Note: the PDK is modified. The flow below ran on ASAP7 with modified .lib files, in which the cells' delays, pin capacitances and power were randomly rescaled. The results are therefore not those of the original ASAP7. The other PDK files (.lef, .gds, wire RC) are unchanged.

File: src/rtl/multi_output_stretch.sv
// Four-channel LED stretcher: each channel enforces a minimum on-time and a
// minimum off-time, so short status events become visible LED pulses.
module multi_output_stretch #(
    parameter int FCLK   = 20000000,
    parameter int ON_MS  = 50,
    parameter int OFF_MS = 50
) (
    input  logic       i_clk_mhz,
    input  logic       i_rst_mhz,
    input  logic [3:0] i_events,
    output logic [3:0] o_leds
);
    localparam longint C_ON_L  = (longint'(FCLK) * longint'(ON_MS)) / 1000;
    localparam longint C_OFF_L = (longint'(FCLK) * longint'(OFF_MS)) / 1000;
    localparam int     C_ON    = int'(C_ON_L);
    localparam int     C_OFF   = int'(C_OFF_L);
    localparam int     C_MAX   = (C_ON > C_OFF) ? C_ON : C_OFF;
    localparam int     TW      = (C_MAX > 2) ? $clog2(C_MAX) : 1;

    localparam logic [TW-1:0] ON_LAST  = TW'(C_ON - 1);
    localparam logic [TW-1:0] OFF_LAST = TW'(C_OFF - 1);

    typedef enum logic [1:0] {
        ST_IDLE    = 2'd0,
        ST_ON_MIN  = 2'd1,
        ST_ON_HOLD = 2'd2,
        ST_OFF_MIN = 2'd3
    } state_t;

    state_t          state_q [4];
    state_t          state_d [4];
    logic [TW-1:0]   timer_q [4];
    logic [TW-1:0]   timer_d [4];
    logic [3:0]      pend_q;
    logic [3:0]      pend_d;

    always_comb begin
        for (int n = 0; n < 4; n++) begin
            state_d[n] = state_q[n];
            pend_d[n]  = pend_q[n];
            case (state_q[n])
                ST_IDLE: begin
                    if (i_events[n]) state_d[n] = ST_ON_MIN;
                end
                ST_ON_MIN: begin
                    if (timer_q[n] == ON_LAST)
                        state_d[n] = i_events[n] ? ST_ON_HOLD : ST_OFF_MIN;
                end
                ST_ON_HOLD: begin
                    if (!i_events[n]) state_d[n] = ST_OFF_MIN;
                end
                ST_OFF_MIN: begin
                    if (timer_q[n] == OFF_LAST)
                        state_d[n] = (pend_q[n] || i_events[n]) ? ST_ON_MIN : ST_IDLE;
                    else if (i_events[n])
                        pend_d[n] = 1'b1;
                end
                default: state_d[n] = ST_IDLE;
            endcase
            // Only one deferred on-period is ever owed; entering ON_MIN pays it.
            if (state_d[n] == ST_ON_MIN && state_q[n] != ST_ON_MIN)
                pend_d[n] = 1'b0;
            timer_d[n] = (state_d[n] != state_q[n]) ? '0 : timer_q[n] + TW'(1);
        end
    end

    always_comb begin
        for (int n = 0; n < 4; n++)
            o_leds[n] = (state_q[n] == ST_ON_MIN) || (state_q[n] == ST_ON_HOLD);
    end

    always_ff @(posedge i_clk_mhz or posedge i_rst_mhz) begin
        if (i_rst_mhz) begin
            for (int n = 0; n < 4; n++) begin
                state_q[n] <= ST_IDLE;
                timer_q[n] <= '0;
            end
            pend_q <= '0;
        end else begin
            for (int n = 0; n < 4; n++) begin
                state_q[n] <= state_d[n];
                timer_q[n] <= timer_d[n];
            end
            pend_q <= pend_d;
        end
    end
endmodule

File: config.mk
export PLATFORM = asap7
export DESIGN_NAME = multi_output_stretch
export DESIGN_NICKNAME = d
export VERILOG_FILES = /design/src/rtl/multi_output_stretch.sv
export SDC_FILE = /design/constraint.sdc
export NUM_CORES = 1
export LEC_CHECK = 0
export BC_NLDM_LIB_FILES = /design/modified/asap7sc7p5t_AO_RVT_FF_nldm_211120.lib /design/modified/asap7sc7p5t_INVBUF_RVT_FF_nldm_220122.lib /design/modified/asap7sc7p5t_OA_RVT_FF_nldm_211120.lib /design/modified/asap7sc7p5t_SIMPLE_RVT_FF_nldm_211120.lib /design/modified/asap7sc7p5t_SEQ_RVT_FF_nldm_220123.lib
export BUFFER_PORTS_ARGS = -buffer_cell BUFx4_ASAP7_75t_R
export CORE_MARGIN = 3
export CORE_UTILIZATION = 56
export CORNER = BC
export CTS_CLUSTER_DIAMETER = 40
export DETAILED_ROUTE_END_ITERATION = 8
export GPL_ROUTABILITY_DRIVEN = 0
export PLACE_DENSITY = 0.87
export SETUP_SLACK_MARGIN = 2.0
export SLEW_MARGIN = 10
export SYNTH_ARGS = -nofsm -noshare
export SYNTH_HDL_FRONTEND = slang
export SYNTH_SLANG_ARGS = --single-unit
File: constraint.sdc
# times in ps, capacitances in fF
create_clock -name i_clk_mhz -period 209 [get_ports i_clk_mhz]
set_clock_uncertainty 20 [all_clocks]
set_input_delay 10.45 -clock i_clk_mhz [delete_from_list [all_inputs] [get_ports i_clk_mhz]]
set_output_delay 10.45 -clock i_clk_mhz [all_outputs]
set_load 1 [all_outputs]
File: asap7_excerpts/config.mk
# From asap7/config.mk (excerpt)
# The design's config.mk overrides what is set with ?=.
export DONT_USE_CELLS          = *x1p*_ASAP7* *xp*_ASAP7*
export DONT_USE_CELLS          += SDF* ICG*
export IO_PLACER_H             ?= M4
export IO_PLACER_V             ?= M5
export PLACE_DENSITY ?= 0.60
export MIN_ROUTING_LAYER       ?= M2
export MIN_CLK_ROUTING_LAYER   ?= M4
export MAX_ROUTING_LAYER       ?= M7
File: asap7_excerpts/tech.lef
# From asap7/lef/asap7_tech_1x_201209.lef (excerpt)
LAYER M1
  TYPE ROUTING ;
  DIRECTION VERTICAL ;
  PITCH 0.036 ;
  WIDTH 0.018 ;
END M1
LAYER M2
  TYPE ROUTING ;
  DIRECTION HORIZONTAL ;
  WIDTH 0.018 ;
  PITCH 0.045 0.036 ;
END M2
LAYER M3
  TYPE ROUTING ;
  DIRECTION VERTICAL ;
  PITCH 0.036 ;
  WIDTH 0.018 ;
END M3
LAYER M4
  TYPE ROUTING ;
  DIRECTION HORIZONTAL ;
  PITCH 0.048 ;
  WIDTH 0.024 ;
END M4
LAYER M5
  TYPE ROUTING ;
  DIRECTION VERTICAL ;
  PITCH 0.048 ;
  WIDTH 0.024 ;
END M5
LAYER M6
  TYPE ROUTING ;
  DIRECTION HORIZONTAL ;
  PITCH 0.064 ;
  WIDTH 0.032 ;
END M6
LAYER M7
  TYPE ROUTING ;
  DIRECTION VERTICAL ;
  PITCH 0.064 ;
  WIDTH 0.032 ;
  TYPE ROUTING ;
  DIRECTION VERTICAL ;
END M7
# From asap7/lef/asap7sc7p5t_28_R_1x_220121a.lef (excerpt)
SITE asap7sc7p5t
  CLASS CORE ;
  SIZE 0.054 BY 0.270 ;
END asap7sc7p5t
File: asap7_excerpts/setRC.tcl
# From asap7/setRC.tcl (excerpt)
# kohm/um and fF/um, for estimates until the routed wires are extracted.
set_layer_rc -layer M2 -resistance 4.62311E-02 -capacitance 1.84542E-01
set_layer_rc -layer M3 -resistance 3.63251E-02 -capacitance 1.53955E-01
set_layer_rc -layer M4 -resistance 2.03083E-02 -capacitance 1.89434E-01
set_layer_rc -layer M5 -resistance 1.93005E-02 -capacitance 1.71593E-01
set_layer_rc -layer M6 -resistance 1.18619E-02 -capacitance 1.76146E-01
set_layer_rc -layer M7 -resistance 1.25311E-02 -capacitance 1.47030E-01
set_wire_rc -signal -resistance 3.23151E-02 -capacitance 1.73323E-01
set_wire_rc -clock -resistance 5.13971E-02 -capacitance 1.44549E-01
File: asap7_excerpts/modified/cells.lib
/* modified .lib (not the original values) */
/* An excerpt, not the whole library; the values are the modified ones that the flow read. It holds,
   for a selection of cell families, the type with the most instances after synthesis (run 1). It
   also covers part of the worst setup path after synthesis (run 1). Some of that path's arcs have
   their delay table, with only the index points near the path's slews and loads. Of an arc's
   conditions, only those that set its delay on the path are kept. The other tables are samples, cut
   to their first index points. All files have the units and conditions of the first. Other cells,
   attributes and tables are omitted. */
/* /design/modified/asap7sc7p5t_AO_RVT_FF_nldm_211120.lib (modified) */
library (asap7sc7p5t_AO_RVT_FF_nldm_211120) {
  delay_model : table_lookup;
  capacitive_load_unit (1,ff);
  leakage_power_unit : "1pW";
  time_unit : "1ps";
  voltage_unit : "1V";
  nom_voltage : 0.77;
  lu_table_template (delay_template_7x7_x1) {
    variable_1 : input_net_transition;
    variable_2 : total_output_net_capacitance;
  }
  cell (AO21x1_ASAP7_75t_R) {
    area : 0.08748;
    leakage_power () {
      value : 59.871;
    }
    pin (Y) {
      direction : output;
      function : "(A1 * A2) + (B)";
      timing () {
        related_pin : "A1";
        timing_sense : positive_unate;
        timing_type : combinational;
        cell_rise (delay_template_7x7_x1) {
          index_1 ("5, 10");
          index_2 ("0.72, 1.44, 2.88");
          values ( \
            "12.3055, 14.5756, 18.6417", \
            "13.1817, 15.4555, 19.5162" \
          );
        }
      }
    }
    pin (A1) {
      direction : input;
      capacitance : 0.669609;
    }
    pin (A2) {
      direction : input;
      capacitance : 0.684907;
    }
    pin (B) {
      direction : input;
      capacitance : 0.68522;
    }
  }
}
/* /design/modified/asap7sc7p5t_INVBUF_RVT_FF_nldm_220122.lib (modified) */
library (asap7sc7p5t_INVBUF_RVT_FF_nldm_211120) {
  lu_table_template (delay_template_7x7_x1) {
    variable_1 : input_net_transition;
    variable_2 : total_output_net_capacitance;
  }
  cell (BUFx2_ASAP7_75t_R) {
    area : 0.0729;
    leakage_power () {
      value : 45.2289;
    }
    pin (Y) {
      direction : output;
      function : "A";
    }
    pin (A) {
      direction : input;
      capacitance : 0.750155;
    }
  }
  cell (BUFx3_ASAP7_75t_R) {
    area : 0.08748;
    pin (Y) {
      direction : output;
      function : "A";
      timing () {
        related_pin : "A";
        timing_sense : positive_unate;
        timing_type : combinational;
        cell_fall (delay_template_7x7_x1) {
          index_1 ("10, 20, 40");
          index_2 ("2.88, 5.76, 11.52, 23.04");
          values ( \
            "11.7046, 13.7639, 17.4116, 24.3199", \
            "14.0458, 16.109, 19.7664, 26.6692", \
            "17.6271, 19.7817, 23.5111, 30.4467" \
          );
        }
      }
    }
    pin (A) {
      direction : input;
      capacitance : 0.901567;
    }
  }
  cell (INVx1_ASAP7_75t_R) {
    area : 0.04374;
    leakage_power () {
      value : 19.2436;
    }
    pin (Y) {
      direction : output;
      function : "!A";
      timing () {
        related_pin : "A";
        timing_sense : negative_unate;
        timing_type : combinational;
        cell_rise (delay_template_7x7_x1) {
          index_1 ("5, 10, 20");
          index_2 ("0.72, 1.44");
          values ( \
            "5.5599, 7.67398", \
            "7.14212, 9.4742", \
            "9.38125, 12.479" \
          );
        }
      }
    }
    pin (A) {
      direction : input;
      capacitance : 0.724739;
    }
  }
}
/* /design/modified/asap7sc7p5t_OA_RVT_FF_nldm_211120.lib (modified) */
library (asap7sc7p5t_OA_RVT_FF_nldm_211120) {
  lu_table_template (delay_template_7x7_x1) {
    variable_1 : input_net_transition;
    variable_2 : total_output_net_capacitance;
  }
  cell (OA211x2_ASAP7_75t_R) {
    area : 0.11664;
    pin (Y) {
      direction : output;
      function : "(A1 * B * C) + (A2 * B * C)";
      timing () {
        related_pin : "B";
        timing_sense : positive_unate;
        timing_type : combinational;
        when : "(A1 * !A2 * C)";
        cell_rise (delay_template_7x7_x1) {
          index_1 ("10, 20");
          index_2 ("1.44, 2.88");
          values ( \
            "23.1052, 26.2653", \
            "25.4538, 28.6144" \
          );
        }
      }
    }
    pin (A1) {
      direction : input;
      capacitance : 0.589871;
    }
    pin (A2) {
      direction : input;
      capacitance : 0.621757;
    }
    pin (B) {
      direction : input;
      capacitance : 0.476349;
    }
    pin (C) {
      direction : input;
      capacitance : 0.487514;
    }
  }
  cell (OAI21x1_ASAP7_75t_R) {
    area : 0.11664;
    leakage_power () {
      value : 42.1243;
    }
    pin (Y) {
      direction : output;
      function : "(!A1 * !A2) + (!B)";
    }
    pin (A1) {
      direction : input;
      capacitance : 1.35074;
    }
    pin (A2) {
      direction : input;
      capacitance : 1.17602;
    }
    pin (B) {
      direction : input;
      capacitance : 1.50299;
    }
  }
}
/* /design/modified/asap7sc7p5t_SIMPLE_RVT_FF_nldm_211120.lib (modified) */
library (asap7sc7p5t_SIMPLE_RVT_FF_nldm_250407) {
  lu_table_template (delay_template_7x7) {
    variable_1 : input_net_transition;
    variable_2 : total_output_net_capacitance;
  }
  power_lut_template (power_template_7x7) {
    variable_1 : input_transition_time;
    variable_2 : total_output_net_capacitance;
  }
  cell (AND3x1_ASAP7_75t_R) {
    area : 0.08748;
    cell_leakage_power : 54.1651;
    leakage_power () {
      value : 54.1651;
    }
    pin (Y) {
      direction : output;
      function : "(A * B * C)";
      timing () {
        related_pin : "A";
        timing_sense : positive_unate;
        timing_type : combinational;
        cell_rise (delay_template_7x7) {
          index_1 ("5, 10");
          index_2 ("0.72, 1.44");
          values ( \
            "15.8741, 18.454", \
            "17.1396, 19.7052" \
          );
        }
      }
      internal_power () {
        related_pin : "C";
        rise_power (power_template_7x7) {
          index_1 ("5, 10");
          index_2 ("0.72, 1.44, 2.88");
          values ( \
            "0.63734, 0.654648, 0.675534", \
            "0.618547, 0.635668, 0.656619" \
          );
        }
      }
    }
    pin (A) {
      direction : input;
      capacitance : 0.685988;
    }
    pin (B) {
      direction : input;
      capacitance : 0.643069;
    }
    pin (C) {
      direction : input;
      capacitance : 0.677688;
    }
  }
  cell (NAND2x1_ASAP7_75t_R) {
    area : 0.08748;
    cell_leakage_power : 37.2416;
    leakage_power () {
      value : 37.2416;
    }
    pin (Y) {
      direction : output;
      function : "(!A) + (!B)";
      timing () {
        related_pin : "B";
        timing_sense : negative_unate;
        timing_type : combinational;
        cell_rise (delay_template_7x7) {
          index_1 ("10, 20, 40");
          index_2 ("0.72, 1.44, 2.88");
          values ( \
            "9.28661, 11.8005, 16.5293", \
            "11.955, 15.2796, 20.5451", \
            "15.8623, 20.2181, 27.1307" \
          );
        }
      }
      internal_power () {
        related_pin : "B";
        rise_power (power_template_7x7) {
          index_1 ("5, 10, 20");
          index_2 ("0.72, 1.44, 2.88");
          values ( \
            "0.448056, 0.48987, 0.528129", \
            "0.408654, 0.444932, 0.487128", \
            "0.394724, 0.416427, 0.445542" \
          );
        }
      }
    }
    pin (A) {
      direction : input;
      capacitance : 1.39188;
    }
    pin (B) {
      direction : input;
      capacitance : 1.39391;
    }
  }
  cell (NOR2x1_ASAP7_75t_R) {
    area : 0.08748;
    cell_leakage_power : 33.4872;
    leakage_power () {
      value : 33.4872;
    }
    pin (Y) {
      direction : output;
      function : "(!A * !B)";
      timing () {
        related_pin : "A";
        timing_sense : negative_unate;
        timing_type : combinational;
        cell_rise (delay_template_7x7) {
          index_1 ("5, 10");
          index_2 ("0.72, 1.44, 2.88");
          values ( \
            "7.13901, 9.12662, 13.0141", \
            "8.42133, 10.4724, 14.3794" \
          );
        }
      }
    }
    pin (A) {
      direction : input;
      capacitance : 1.40538;
    }
    pin (B) {
      direction : input;
      capacitance : 1.42441;
    }
  }
  cell (OR3x1_ASAP7_75t_R) {
    area : 0.08748;
    cell_leakage_power : 59.7015;
    leakage_power () {
      value : 59.7015;
    }
    pin (Y) {
      direction : output;
      function : "(A) + (B) + (C)";
    }
    pin (A) {
      direction : input;
      capacitance : 0.764823;
    }
    pin (B) {
      direction : input;
      capacitance : 0.717429;
    }
    pin (C) {
      direction : input;
      capacitance : 0.756134;
    }
  }
  cell (OR4x2_ASAP7_75t_R) {
    area : 0.11664;
    pin (Y) {
      direction : output;
      function : "(A) + (B) + (C) + (D)";
      timing () {
        related_pin : "D";
        timing_sense : positive_unate;
        timing_type : combinational;
        cell_fall (delay_template_7x7) {
          index_1 ("5, 10, 20, 40");
          index_2 ("1.44, 2.88, 5.76, 11.52");
          values ( \
            "26.2315, 28.9529, 33.3059, 40.4335", \
            "26.9015, 29.622, 33.9714, 41.0984", \
            "28.1187, 30.8379, 35.1903, 42.3227", \
            "30.3054, 33.0234, 37.38, 44.5238" \
          );
        }
      }
    }
    pin (A) {
      direction : input;
      capacitance : 0.768635;
    }
    pin (B) {
      direction : input;
      capacitance : 0.718345;
    }
    pin (C) {
      direction : input;
      capacitance : 0.715669;
    }
    pin (D) {
      direction : input;
      capacitance : 0.736767;
    }
  }
  cell (OR5x1_ASAP7_75t_R) {
    area : 0.11664;
    pin (Y) {
      direction : output;
      function : "(A) + (B) + (C) + (D) + (E)";
      timing () {
        related_pin : "D";
        timing_sense : positive_unate;
        timing_type : combinational;
        cell_fall (delay_template_7x7) {
          index_1 ("10, 20");
          index_2 ("0.72, 1.44, 2.88");
          values ( \
            "26.5175, 29.1541, 33.4234", \
            "27.8897, 30.5262, 34.7932" \
          );
        }
      }
    }
    pin (A) {
      direction : input;
      capacitance : 0.663788;
    }
    pin (B) {
      direction : input;
      capacitance : 0.611299;
    }
    pin (C) {
      direction : input;
      capacitance : 0.608955;
    }
    pin (D) {
      direction : input;
      capacitance : 0.60943;
    }
    pin (E) {
      direction : input;
      capacitance : 0.657129;
    }
  }
  cell (TIEHIx1_ASAP7_75t_R) {
    area : 0.04374;
    cell_leakage_power : 0.579447;
    leakage_power () {
      value : 0.579447;
    }
    pin (H) {
      direction : output;
      function : "1";
    }
  }
  cell (XOR2x2_ASAP7_75t_R) {
    area : 0.16038;
    cell_leakage_power : 123.022;
    leakage_power () {
      value : 123.022;
    }
    pin (Y) {
      direction : output;
      function : "(A * !B) + (!A * B)";
      timing () {
        related_pin : "A";
        timing_sense : non_unate;
        timing_type : combinational;
        cell_rise (delay_template_7x7) {
          index_1 ("5, 10");
          index_2 ("1.44, 2.88");
          values ( \
            "17.8379, 19.8343", \
            "18.971, 20.9705" \
          );
        }
      }
    }
    pin (A) {
      direction : input;
      capacitance : 1.29457;
    }
    pin (B) {
      direction : input;
      capacitance : 1.40626;
    }
  }
}
/* /design/modified/asap7sc7p5t_SEQ_RVT_FF_nldm_220123.lib (modified) */
library (asap7sc7p5t_SEQ_RVT_FF_nldm_220123) {
  lu_table_template (delay_template_7x7) {
    variable_1 : input_net_transition;
    variable_2 : total_output_net_capacitance;
  }
  power_lut_template (passive_power_template_7x1) {
    variable_1 : input_transition_time;
  }
  cell (DFFASRHQNx1_ASAP7_75t_R) {
    area : 0.37908;
    leakage_power () {
      value : 120.123;
    }
    pin (QN) {
      direction : output;
      function : "IQN";
      timing () {
        related_pin : "CLK";
        timing_sense : non_unate;
        timing_type : rising_edge;
        cell_fall (delay_template_7x7) {
          index_1 ("5, 10");
          index_2 ("2.88, 5.76");
          values ( \
            "33.6648, 40.6007", \
            "34.772, 41.7059" \
          );
        }
      }
    }
    pin (CLK) {
      direction : input;
      capacitance : 0.472963;
      internal_power () {
        when : "(!D * !RESETN * !SETN * !QN)";
        rise_power (passive_power_template_7x1) {
          index_1 ("5, 10");
          values ( \
            "0.48168, 0.47471" \
          );
        }
      }
    }
    pin (D) {
      direction : input;
      capacitance : 0.586023;
    }
    pin (RESETN) {
      direction : input;
      capacitance : 0.754734;
    }
    pin (SETN) {
      direction : input;
      capacitance : 1.09459;
    }
    ff (IQN,IQNN) {
      clear : "!SETN";
      clocked_on : "CLK";
      next_state : "!D";
      preset : "!RESETN";
    }
  }
}
The following results are with the modified .lib, not the original.
* The excerpt's cells in the synthesized netlist (run 1) *
cells by type
  library cell      number  total area (µm²)
  DFFASRHQNx1       92      34.875
  NAND2x1           61      5.336
  AND3x1            55      4.811
  OR3x1             35      3.062
  INVx1             24      1.050
  XOR2x2            21      3.368
  OAI21x1           14      1.633
  OR5x1             14      1.633
  BUFx2             13      0.948
  AO21x1            10      0.875
  OA211x2           6       0.700
  BUFx3             3       0.262
  OR4x2             2       0.233
  NOR2x1            1       0.087
  TIEHIx1           1       0.044
  other types (17)  96      10.643
  all cells         448     69.561

* Worst setup path after synthesis (run 1), arc by arc *
OpenSTA, ideal clock, no wires.

start of the path
  kind = register to register
  clock arrival at the launching flip-flop = 0.0 ps

arcs
  library cell  timing arc  edge in and out  input transition (ps)  load capacitance (fF)  arc delay (ps)
  DFFASRHQNx1   CLK->QN     rise->fall       0.0                    4.64                   36.8
  OR5x2         A->Y        fall->fall       25.3                   4.74                   36.8
  OR5x1         D->Y        fall->fall       19.0                   0.90                   28.4
  BUFx3         A->Y        fall->fall       10.3                   6.42                   14.3
  OR4x2         D->Y        fall->fall       10.5                   3.96                   31.3
  NAND2x1       B->Y        fall->rise       15.5                   0.48                   9.8
  OA211x2       B->Y        rise->rise       14.6                   0.59                   22.3

end of the path
  arrival time = 179.6 ps
  required time = 178.3 ps
  path slack = -1.3 ps

The following results are with the modified .lib, not the original.
==> run summary, run 1 <==
In this run the power density over the cells is 26,700 mW/mm^2. TritonCTS built the clock tree. For this block, the routed nets add up to 1.08 mm of wire.

After legalization and detailed placement, the total HPWL measured 768 microns. Summed over all nets, the switching power comes to 566 uW. The leading register cell type out of synthesis is DFFASRHQNx1. The fraction of registers with async set or reset after synthesis was 100%. Worst setup timing slack at the placement stage: 4.12 ps.

The tools report the final hold violation count as 0. The classification of the worst setup path is reg2reg. The worst setup path is launched from a register. Compared with the post-synthesis result, the final layout area differs by 19.1%. Sequential elements use 50.1% of the synthesized area.

Per report_power, the combinational group accounts for 32.0% of the total. The number of buffers inserted during clock tree synthesis was 9; the number of distinct library cell variants in the gate-level netlist after synthesis was 32. Dividing the detail-routed via count by the number of cells gives 6.78. The slew at the pin closest to its max-slew limit is 114 ps, and the maximum clock path buffer count is 2. The count of final max-slew check failures is 0, and the post-synth design cell area is 69.6 sq um. The via count of the first global-routing pass came out at 4,406.

The repair_antennas step left the layout with diodes totalling 0. The final standard cell count with taps included and fillers excluded was 689; the maximum level of the CTS H-tree was 3. The post-synthesis instance total was 448; the number of buffers added on ports was 9. Register clock-pin slew on the reported worst setup and hold paths: 15 ps. The pin count of the biggest net entering global routing was 34; the per-instance average area after synthesis was 0.155 sq um.

In this run the tightest slew margin relative to its limit is 64.2%. For the post-layout instance area, the log shows 82.8 sq um. For the DRC marker count from the first detailed-route iteration, the log shows 162. The tools report the category of the worst setup path capture point as a register. IR analysis of the VDD net gives a maximum drop of 18.1 mV.

Share of the cycle needed by the critical path after routing: 97.3%. The cell type with the largest total area after synthesis is DFFASRHQNx1. Layout net count: 610. In this run the static leakage power is 29.7 nW. The chip width was 17.1 microns. Clock network fraction of design power: 21.3%. For the effective utilization at floorplan, the log shows 58.2%. Summed over all layers, the global routing overflow is 0.

Ranked by total cell area, the synthesized netlist is headed by DFFASRHQNx1 (50%), NAND2x1 (7.7%), AND3x1 (6.9%). Floorplan die area: 294 sq um. The later pin in the worst-skew pair is clocked with a latency of 37 ps. The routed layout has 4,674 vias.

For the setup TNS after final layout, the log shows 0 ps. In this run switching power makes up 25.6% of total power. In this run the worst path has a maximum fanout of 5. The total number of yosys warnings is 1.

Setup repair after global routing left no endpoint under its margin. Based on the critical path, the design can be clocked at up to 4920 MHz. The clock period minus final worst setup slack was 203 ps. Average wire per standard cell: 1.56 microns. The first detailed-routing pass ran for 3 iterations. The total area inside the core boundary comes to 120 sq um.

The die outline height was 17.1 microns. The top-area cell type share of the netlist area came out at 50.1%. In this run the core area contains 40 standard-cell rows.

Kind of path behind the tightest hold check: in2reg. The library cells used most frequently in the layout, excluding fill and tap cells, are DFFASRHQNx1 (92), TIEHIx1 (92), NAND2x1 (61), AND3x1 (55), BUFx3 (42). The CTS root buffer was BUFx4. The first global-routing pass estimated 1.86 mm of wire.

The run finished with clean final reports. Post-route antenna net violation count: 0. For this design the top-level I/O count stands at 10.

The number of max-capacitance violations reported is 0, and the global-route total usage across every layer is 4.40%. Setup violations remaining at the end of the flow were counted as 0. After detailed routing, the number of remaining DRC violations is 0. Of the total power, registers draw 46.7%.

STA puts the critical path data required time at 216 ps. In this run, synthesis produced a sequential element count of 92. Internal power comes to 1.64 mW. Including well taps, the total number of placed cells is 656. After detailed placement, the total cell area comes to 79.6 sq um. The fraction of layout instances using a drive strength above 1 came out at 28.7%. After layout, the worst setup slack is 5.75 ps. The run gives 92 as the number of clock sinks. At the worst endpoint, the arrival time is 210 ps.
[power by group through the flow]
stage | registers [mW] | logic [mW] | clock network, mW
after floorplan | 1.07 | 0.528 | 0
after global placement | 1.05 | 0.685 | 0
after detailed placement | 1.05 | 0.697 | 0
after CTS | 1.03 | 0.704 | 0.473
after global routing | 1.04 | 0.728 | 0.495
final | 1.03 | 0.707 | 0.470
[flip-flops by register name (all words and copies together) (netlist names)]
register  flops
state_q       8
pend_q        4
timer_q      80
[Yosys cell counts, types with 10 or more instances]
cell type,n
AND2x2,13
AND3x1,55
AO21x1,10
BUFx2,13
DFFASRHQNx1,92
INVx1,24
NAND2x1,61
OAI21x1,14
OR2x2,18
OR3x1,35
OR4x1,22
OR5x1,14
XOR2x2,21
[path summary, 6_finish.rpt]
| kind | from | endpoint | slack, ps | cells after the start |
|---|---|---|---|---|
| min in group asynchronous | i_rst_mhz | state_q[5]$_DFF_PP0_ | 2 | 4 |
| max in group asynchronous | i_rst_mhz | timer_q[78]$_DFF_PP0_ | 109 | 5 |
| setup reg to reg | timer_q[43]$_DFF_PP0_ | timer_q[52]$_DFF_PP0_ | 6 | 6 |
| setup / recovery | timer_q[43]$_DFF_PP0_ | timer_q[52]$_DFF_PP0_ | 6 | 6 |
| hold reg to reg | timer_q[58]$_DFF_PP0_ | timer_q[58]$_DFF_PP0_ | 22 | 2 |
| hold / removal | i_events[1] | pend_q[1]$_DFFE_PP0P_ | 1 | 5 |
[logic make-up after synthesis]
| family | after synthesis | share of synthesized area, % |
|---|---|---|
| AND/OR/NAND/NOR | 242 | 32.6 |
| flip-flops | 92 | 50.1 |
| AO/OA/AOI/OAI | 45 | 7.50 |
| buffers and inverters | 42 | 3.67 |
| XOR/XNOR | 26 | 5.99 |
| other | 1 | 0.0629 |
[what timing repair did]
item / 4_1_cts / 5_1_grt
resized for setup: 0 / 1
setup endpoints to repair: 0 / 10
setup buffers: 0 / 1
hold endpoints to repair: 39 / 0
hold buffers: 16 / 0
[cell type report]
cell class	instances	area [sq um]
clock buffers	14	1.85
clock inverters	2	0.0875
fillers	533	36.7
inverters	24	1.06
multi-input cells	313	32.1
flip-flops and latches	92	34.9
well taps	80	2.33
tie cells	92	4.02
repair buffers	72	6.49
[stage by stage]
step / power [mW] / hold slack, ps / util, %
floorplan: 1.60 / 1.46 / -
global placement: 1.73 / 17.1 / 66.5
detailed placement: 1.75 / 17.4 / 66.5
CTS: 2.21 / 0.152 / 69.1
global route: 2.26 / 1.47 / 69.3
finish: 2.21 / 1.25 / 69.3
[routing by layer]
layer	vias to the layer above	wire length [microns]	global-route usage [%]
M5	0	29	1.44
M7	-	0	0
M2	2618	395	9.57
M4	27	75	0.781
M3	245	577	9.43
M1	1784	-	-
M6	0	0	0
[critical path: stages (launching register included)]
cell	delay, ps
DFFASRHQNx1	36
OR5x1	35
OR4x1	34
BUFx3	17
OR3x1	21
NAND2x1	11
AND3x1	18
No activity file was read; power rests on OpenSTA's default activity.
==> run 2, diff against run 1 <==
Settings changed: CORE_ASPECT_RATIO set to 0.6, CORE_MARGIN 3 to 1.2.
The following results are with the modified .lib, not the original.
==> run 2 against run 1 <==
Clock power grew 8.5%. Worst hold slack gained 3.4 ps. Via count grew 0.73%. Routed wire length grew 6.9%. Core utilization grew 0.30 points. Critical path depth is the same. Sequential power is essentially flat. Global-route usage grew 3.3 points. Combinational power grew 4.4%. Setup slack lost 2.9 ps. Count of clock-buffer cells in the layout shrank 1. Non-clock buffer count grew 10. Largest cell class unchanged.
==> run summary, run 2 (same netlist as run 1, synthesis figures left out) <==
The tools report the length of routed M3 wiring as 589 microns (+2.1%). The run gives 3 ps (-3 ps) as the setup slack of the worst register-to-register path. The largest registers in the layout are timer_q (80), state_q (8), pend_q (4). The run gives 4 (+1) as the total iterations of the first detailed-routing run. The fraction of layout instances using a drive strength above 1 works out to 30.7% (+2.0 points). The post-detailed-placement half-perimeter wirelength was 792 microns (+3.1%). The number of inserted diodes was 0 (unchanged). The worst-skew pair later-pin latency was 38 ps (about the same); the via count of the first global-routing pass was 4,343 (-1.4%). The required arrival time at the worst endpoint was 217 ps (about the same); the layout net count was 620 (+1.6%). STA classifies the critical path endpoint as a register. The effective utilization at floorplan came out at 58.1% (-0.11 points).

The most critical setup path has its startpoint at timer_q[0]$_DFF_PP0_. The chip width was 16.8 microns (-2.1%). The endpoint identified for the worst register-to-register timing path is timer_q[16]$_DFF_PP0_. The maximum fanout count along the critical path is 5 (unchanged). The wire length on M4 was 89 microns (+19%); the average wire per standard cell was 1.69 microns (+8.1%). The flow ran to the end, and the final reports show no timing, DRC or antenna violations. The fmax is 4850 MHz (-1.4%). The flip-flop count of the largest register, all copies and words added was 80 (unchanged); the worst slack on hold paths was 4.62 ps (+3.37 ps). The startpoint identified for the worst register-to-register timing path is timer_q[0]$_DFF_PP0_.

In the layout the commonest cells are DFFASRHQNx1 (92), TIEHIx1 (92), NAND2x1 (61), AND3x1 (55), BUFx3 (51). The endpoint arrival time on the critical path came out at 214 ps (+4 ps). The count of final max-slew check failures was 0 (unchanged); the number of buffers added on ports was 9 (unchanged). The routed wire length was 1.15 mm (+6.9%); the share of the cycle needed by the critical path after routing was 98.6% (+1.4 points). The kind of path behind the tightest hold check is in2reg. The tools report the worst-case headroom to the max-slew limit as 75.4% (+11 points). The number of buffers inserted during clock tree synthesis came out at 9 (unchanged). The final hold violation count is 0 (unchanged), and the floorplan die area is 185 sq um (-37%).

The logs give 457 microns (+16%) for the length of routed wiring on M2 and 0 (unchanged) for the number of max-capacitance violations reported. The global-route total usage across every layer was 7.71% (+3.3 points). Among all stages on the critical path, the largest delay is contributed by OR5x2. The routed via count divided by cell count was 6.91 (+1.9%). The CTS root buffer was BUFx4.

Pin count of the biggest net entering global routing: 47 (+38%). The number of clock sinks is 92 (unchanged), and the die outline height is 11.0 microns (-36%). The post-layout instance area came out at 83.3 sq um (+0.62%). The count of boundary I/O pins was 10 (unchanged); the maximum VDD drop was 9.97 mV (-45%).

Standard cell area after detailed placement: 79.3 sq um (-0.29%). The critical path ends at timer_q[16]$_DFF_PP0_. The clock period minus final worst setup slack works out to 206 ps (+2.87 ps). The type of element launching the critical path is a register. Setup repair after global routing could not meet its margin everywhere. Compared with the post-synthesis result, the final layout area differs by 19.8%. The slew at the pin closest to its max-slew limit was 78.6 ps (-35.8 ps). The signal on the critical path passes through OR5x2, OR5x1, BUFx3, OR3x1, NAND2x1, AND3x1. Ranked by flip-flop count, first place goes to timer_q. The wire length of the first global-routing pass came out at 1.94 mm (+4.0%). The number of cells on the worst reg-to-reg path is 6 (unchanged). TritonCTS built the clock tree. The power per standard cell area works out to 27,300 mW/mm^2 (+2.3%). The logs give 0 (unchanged) for the sum of overflow across all layers after global routing and 30.4 nW (+2.5%) for the static leakage.

The tools report the number of vias after detailed routing as 4,708 (+0.73%). The peak per-stage delay on the critical path was 38 ps (+3 ps); the count of endpoints failing setup in the final report was 0 (unchanged). The register clock-pin slew on the reported worst setup and hold paths is 16 ps (about the same). The run gives 0 (unchanged) as the post-route antenna net violation count. The logs give 31 (-23%) for the number of rows in the core area and 0 ps (unchanged) for the setup TNS after final layout.

The logs give 88 (-46%) for the DRC marker count from the first detailed-route iteration and 2 (unchanged) for the maximum clock path buffer count. The area inside the core boundary was 120 sq um (+0.18%). The setup path with the least slack is of type reg2reg. The logs give 0 (unchanged) for the DRC violation count after routing and 3 (unchanged) for the maximum level of the CTS H-tree.
==> run 2: worst min-delay path by stage <==
stage	from	slack [ps]	cells after the start	end
detailed placement	i_rst_mhz	9	2	state_q[5]$_DFF_PP0_
global placement	i_rst_mhz	9	2	state_q[5]$_DFF_PP0_
floorplan	i_events[1]	1	2	state_q[4]$_DFF_PP0_
finish	i_events[3]	5	4	state_q[0]$_DFF_PP0_
CTS	i_events[2]	2	5	state_q[2]$_DFF_PP0_
global route	i_events[2]	4	5	state_q[2]$_DFF_PP0_
==> run 2: area by class of cell <==
type / instances / area, sq um
Sequential cell: 92 / 34.9
Timing Repair Buffer: 82 / 7.28
Multi-Input combinational cell: 313 / 32.1
Fill cell: 551 / 36.4
Inverter: 24 / 1.06
Clock inverter: 3 / 0.233
Tie cell: 92 / 4.02
Clock buffer: 13 / 1.91
Tap cell: 62 / 1.81
==> run 2: what timing repair did <==
action                                 in CTS  in global routing
setup endpoints to repair                   1                 10
pin swaps                                   0                  3
cloned                                      0                  0
resized for setup                           1                  3
endpoints found under the hold margin      26                  0
hold buffers                               18                  0
setup buffers                               0                  5
==> run 2: routing by layer <==
layer / part of all wire (%) / up-vias / global-route usage, %
M6: 0 / 0 / 0
M1: - / 1804 / -
M7: 0 / - / 0
M4: 7.7 / 20 / 1.85
M3: 51 / 245 / 16.0
M2: 40 / 2639 / 18.4
M5: 1.3 / 0 / 1.25
==> run 2: critical path: cells and delay by family, from the launching register on <==
| kind | cells | cell delay (ps) |
|---|---|---|
| and+or+nand+nor | 5 | 126 |
| DFF | 1 | 32 |
| buffers and inverters | 1 | 16 |
==> run 2: power by group <==
| group | internal, mW | switching, mW | leakage (nW) |
|---|---|---|---|
| clock | 0.276 | 0.234 | 0.961 |
| combinational | 0.491 | 0.247 | 23.2 |
| sequential | 0.916 | 0.109 | 6.24 |
| total | 1.68 | 0.590 | 30.4 |
==> run 2: stage by stage <==
step	util [%]	total power [mW]	setup WS, ps	instances
5_1_grt	69.6	2.32	-0.914	681
4_1_cts	69.1	2.26	2.41	676
3_3_place_gp	66.2	1.74	4.57	642
6_report	69.6	2.27	2.87	681
3_5_place_dp	66.2	1.75	2.62	642
2_1_floorplan	-	1.60	-1.18	539
==> run 3, diff against run 2 <==
Settings changed: ABC_AREA set to 1, CORE_UTILIZATION 56 to 57, PLACE_DENSITY 0.87 to 0.89.
The following results are with the modified .lib, not the original.
==> run 3 against run 2 <==
Routed wire length grew 5.6%. Critical endpoint is now timer_q[38]$_DFF_PP0_. Sequential power is 32% lower. Via count increased by 4.6%. Final area increased by 4.9%. Cell count up 6.5%. Die area is 4.0% higher. Combinational power decreased by 66%. Setup slack got worse by 0.66 ps. Highest routed layer unchanged. Worst hold slack got worse by 4.5 ps.
==> run summary, run 3 <==
The clock period minus final worst setup slack came out at 207 ps (+0.661 ps). The register clock-pin slew on the reported worst setup and hold paths works out to 17 ps (about the same). The logs give 81.5% (+6.1 points) for the worst-case headroom to the max-slew limit and 4840 MHz (-0.32%) for the fmax.

The total iterations of the first detailed-routing run was 4 (unchanged); the worst hold path depth was 6 (+2). Routed wire length: 1.22 mm (+5.6%). Setup repair after global routing could not meet its margin everywhere. The global-route total usage across every layer came out at 7.87% (+0.17 points). The endpoint identified for the worst register-to-register timing path is timer_q[38]$_DFF_PP0_. The most used flip-flop cell after synthesis is DFFASRHQNx1. The run finished with clean final reports. The run gives 9 (unchanged) as the number of buffers inserted during clock tree synthesis. The logs give 32.4 nW (+6.7%) for the static leakage and 0 (unchanged) for the post-route antenna net violation count. The share of the cycle needed by the critical path after routing is 98.9% (+0.32 points), and the maximum VDD drop is 6.46 mV (-35%). The sum of overflow across all layers after global routing is 0 (unchanged), and the maximum fanout count along the critical path is 10 (+5).

For the number of rows in the core area, the log shows 32 (+3.2%). In the layout the commonest cells are DFFASRHQNx1 (92), TIEHIx1 (92), NOR2x1 (73), BUFx3 (44), OR4x1 (42). The tools report the setup TNS after final layout as 0 ps (unchanged).

The pin count of the biggest net entering global routing is 47 (unchanged). The area inside the core boundary came out at 127 sq um (+6.0%). The classification of the worst setup path is reg2reg.

The fraction of registers with async set or reset after synthesis is 100% (unchanged). The worst-skew pair later-pin latency is 39 ps (about the same), and the number of distinct library cell variants in the gate-level netlist after synthesis is 27 (-16%). The tools report the DRC violation count after routing as 0 (unchanged). Number of cells on the worst reg-to-reg path: 9 (+3). The commonest cells after synthesis are DFFASRHQNx1 (92), NOR2x1 (74), INVx1 (44), OR4x1 (44), NAND2x1 (37). For the total number of yosys warnings, the log shows 1 (unchanged). In the post-synthesis netlist, the biggest area contributors are DFFASRHQNx1 (47%), NOR2x1 (8.7%), XOR2x2 (7.3%). The worst hold path terminates at state_q[4]$_DFF_PP0_.

For the wire length of the first global-routing pass, the log shows 2.05 mm (+5.9%). The worst setup path is captured at a register. The count of endpoints failing setup in the final report was 0 (unchanged). Die outline height: 11.2 microns (+1.9%). For the layout net count, the log shows 664 (+7.1%). The routed via count divided by cell count was 6.79 (-1.7%). TritonCTS built the clock tree. The power per standard cell area came out at 15,100 mW/mm^2 (-45%). The post-detailed-placement half-perimeter wirelength was 862 microns (+8.9%); the post-synthesis instance total was 493 (+10%). The worst register-to-register path begins at timer_q[35]$_DFF_PP0_. Number of clock sinks: 92 (unchanged).

The CTS root buffer was BUFx4. The top-area cell type share of the netlist area is 47.0% (-3.2 points), and the via count of the first global-routing pass is 4,526 (+4.2%). The effective utilization at floorplan is 58.5% (+0.44 points).

The endpoint arrival time on the critical path is 213 ps (about the same), and the count of boundary I/O pins is 10 (unchanged). The run gives 74.3 sq um (+6.7%) as the post-synth design cell area. The number of placed instances with taps included is 684 (+6.5%), and the utilization of the core after routing is 68.9% (-0.68 points). Number of buffers added on ports: 9 (unchanged). timer_q holds more flip-flops than any other register.

Floorplan die area: 193 sq um (+4.0%). The chip width is 17.1 microns (+2.1%). Final hold violation count: 0 (unchanged). The maximum level of the CTS H-tree came out at 3 (unchanged). The synthesis-to-finish area growth was 17.7%; the flip-flop count of the largest register, all copies and words added was 80 (unchanged). The fraction of layout instances using a drive strength above 1 came out at 30.9% (+0.17 points). Slew at the pin closest to its max-slew limit: 59.2 ps (-19.4 ps).

The min-delay analysis places its worst path in the category in2reg. The logs give 215 ps (about the same) for the required arrival time at the worst endpoint and 0.104 ps (-4.52 ps) for the worst slack on hold paths. The register bit count reported by yosys is 92 (unchanged), and the per-instance average area after synthesis is 0.151 sq um (-3.0%). The average wire per standard cell came out at 1.68 microns (-0.85%). The maximum clock path buffer count is 2 (unchanged).

The run gives 725 (+6.5%) as the final standard cell count with taps included and fillers excluded. For the sequential-to-total area share from yosys stat, the log shows 47.0% (-3.2 points). The tools report the number of inserted diodes as 0 (unchanged). The run gives 4,925 (+4.6%) as the number of vias after detailed routing.

The origin of the worst min-delay path was i_events[1]. The largest registers in the layout are timer_q (80), state_q (8), pend_q (4). The number of max-capacitance violations reported was 0 (unchanged); the DRC marker count from the first detailed-route iteration was 106 (+20%). The most instantiated library cell after synthesis was DFFASRHQNx1.

Of all cell types, the one taking the most synthesized area is DFFASRHQNx1. The type of element launching the critical path was a register. The setup slack of the worst register-to-register path is 2 ps (about the same), and the count of final max-slew check failures is 0 (unchanged).
==> run 3: cell types whose count changed after synthesis, moves of 13 or more <==
cell,change
AND3x1,-40
INVx1,+20
NAND2x1,-24
NOR2x1,+73
OAI21x1,+15
OR3x1,-29
OR4x1,+22
XOR2x2,+13
==> run 3: cell type report <==
| class | instances | area, sq um |
|---|---|---|
| Clock buffer | 12 | 1.27 |
| Clock inverter | 2 | 0.160 |
| Timing Repair Buffer | 73 | 6.60 |
| Tie cell | 92 | 4.02 |
| Fill cell | 613 | 39.5 |
| Inverter | 48 | 2.23 |
| Tap cell | 64 | 1.87 |
| Sequential cell | 92 | 34.9 |
| Multi-Input combinational cell | 342 | 36.4 |
==> run 3: repair_timing <==
item	4_1_cts	5_1_grt
hold endpoints to repair	29	0
setup buffers	0	10
hold buffers	13	0
gates cloned	0	4
endpoints found under the setup margin	3	52
pin swaps	0	4
resized for setup	1	12
==> run 3: how the worst max path moves through the flow <==
stage | endpoint | from | slack (ps)
after CTS | timer_q[78]$_DFF_PP0_ | timer_q[74]$_DFF_PP0_ | 3
after global placement | timer_q[78]$_DFF_PP0_ | timer_q[74]$_DFF_PP0_ | 10
after floorplan | timer_q[60]$_DFF_PP0_ | timer_q[60]$_DFF_PP0_ | -1
after global routing | timer_q[38]$_DFF_PP0_ | timer_q[35]$_DFF_PP0_ | -2
final | timer_q[38]$_DFF_PP0_ | timer_q[35]$_DFF_PP0_ | 2
after detailed placement | timer_q[63]$_DFF_PP0_ | timer_q[74]$_DFF_PP0_ | 4
==> run 3: cell families (layout without fill, tap and decap cells) <==
group	after synthesis	in the layout	share of synthesized area (%)
compound gates	63	63	9.33
buf+inv	58	135	4.14
xor+xnor	51	51	11.0
other cells	1	92	0.0589
simple gates	228	228	28.5
flops	92	92	47.0
==> run 3: critical path, stage by stage (launching register included) <==
cell and delay (ps):
DFFASRHQNx1 36, INVx2 10, OR2x2 16, NOR2x1 11
NAND2x1 12, OR4x1 28, AOI21x1 14, OAI21x1 14
BUFx8 20, NOR2x1 10
==> run 3: through the flow <==
stage / setup WS (ps) / power [mW] / instance area (sq um)
3_3_place_gp: 9.94 / 0.934 / 83.6
5_1_grt: -1.97 / 1.35 / 87.4
4_1_cts: 2.84 / 1.31 / 86.0
2_1_floorplan: -1.20 / 0.903 / 78.3
6_report: 2.21 / 1.32 / 87.4
3_5_place_dp: 3.65 / 0.938 / 83.6
==> run 3: per-layer routing <==
metal | wire length [microns] | GRT usage, % | part of all wire, %
M7 | 0 | 0 | 0
M6 | 0 | 0 | 0
M5 | 15 | 1.24 | 1.2
M4 | 113 | 2.27 | 9.3
M3 | 595 | 15.8 | 49
M2 | 491 | 19.0 | 40
==> run 3: where the power goes <==
part           internal (mW)  switching (mW)  total (mW)
sequential             0.664          0.0291       0.693
combinational          0.151           0.101       0.252
clock                  0.163           0.214       0.377
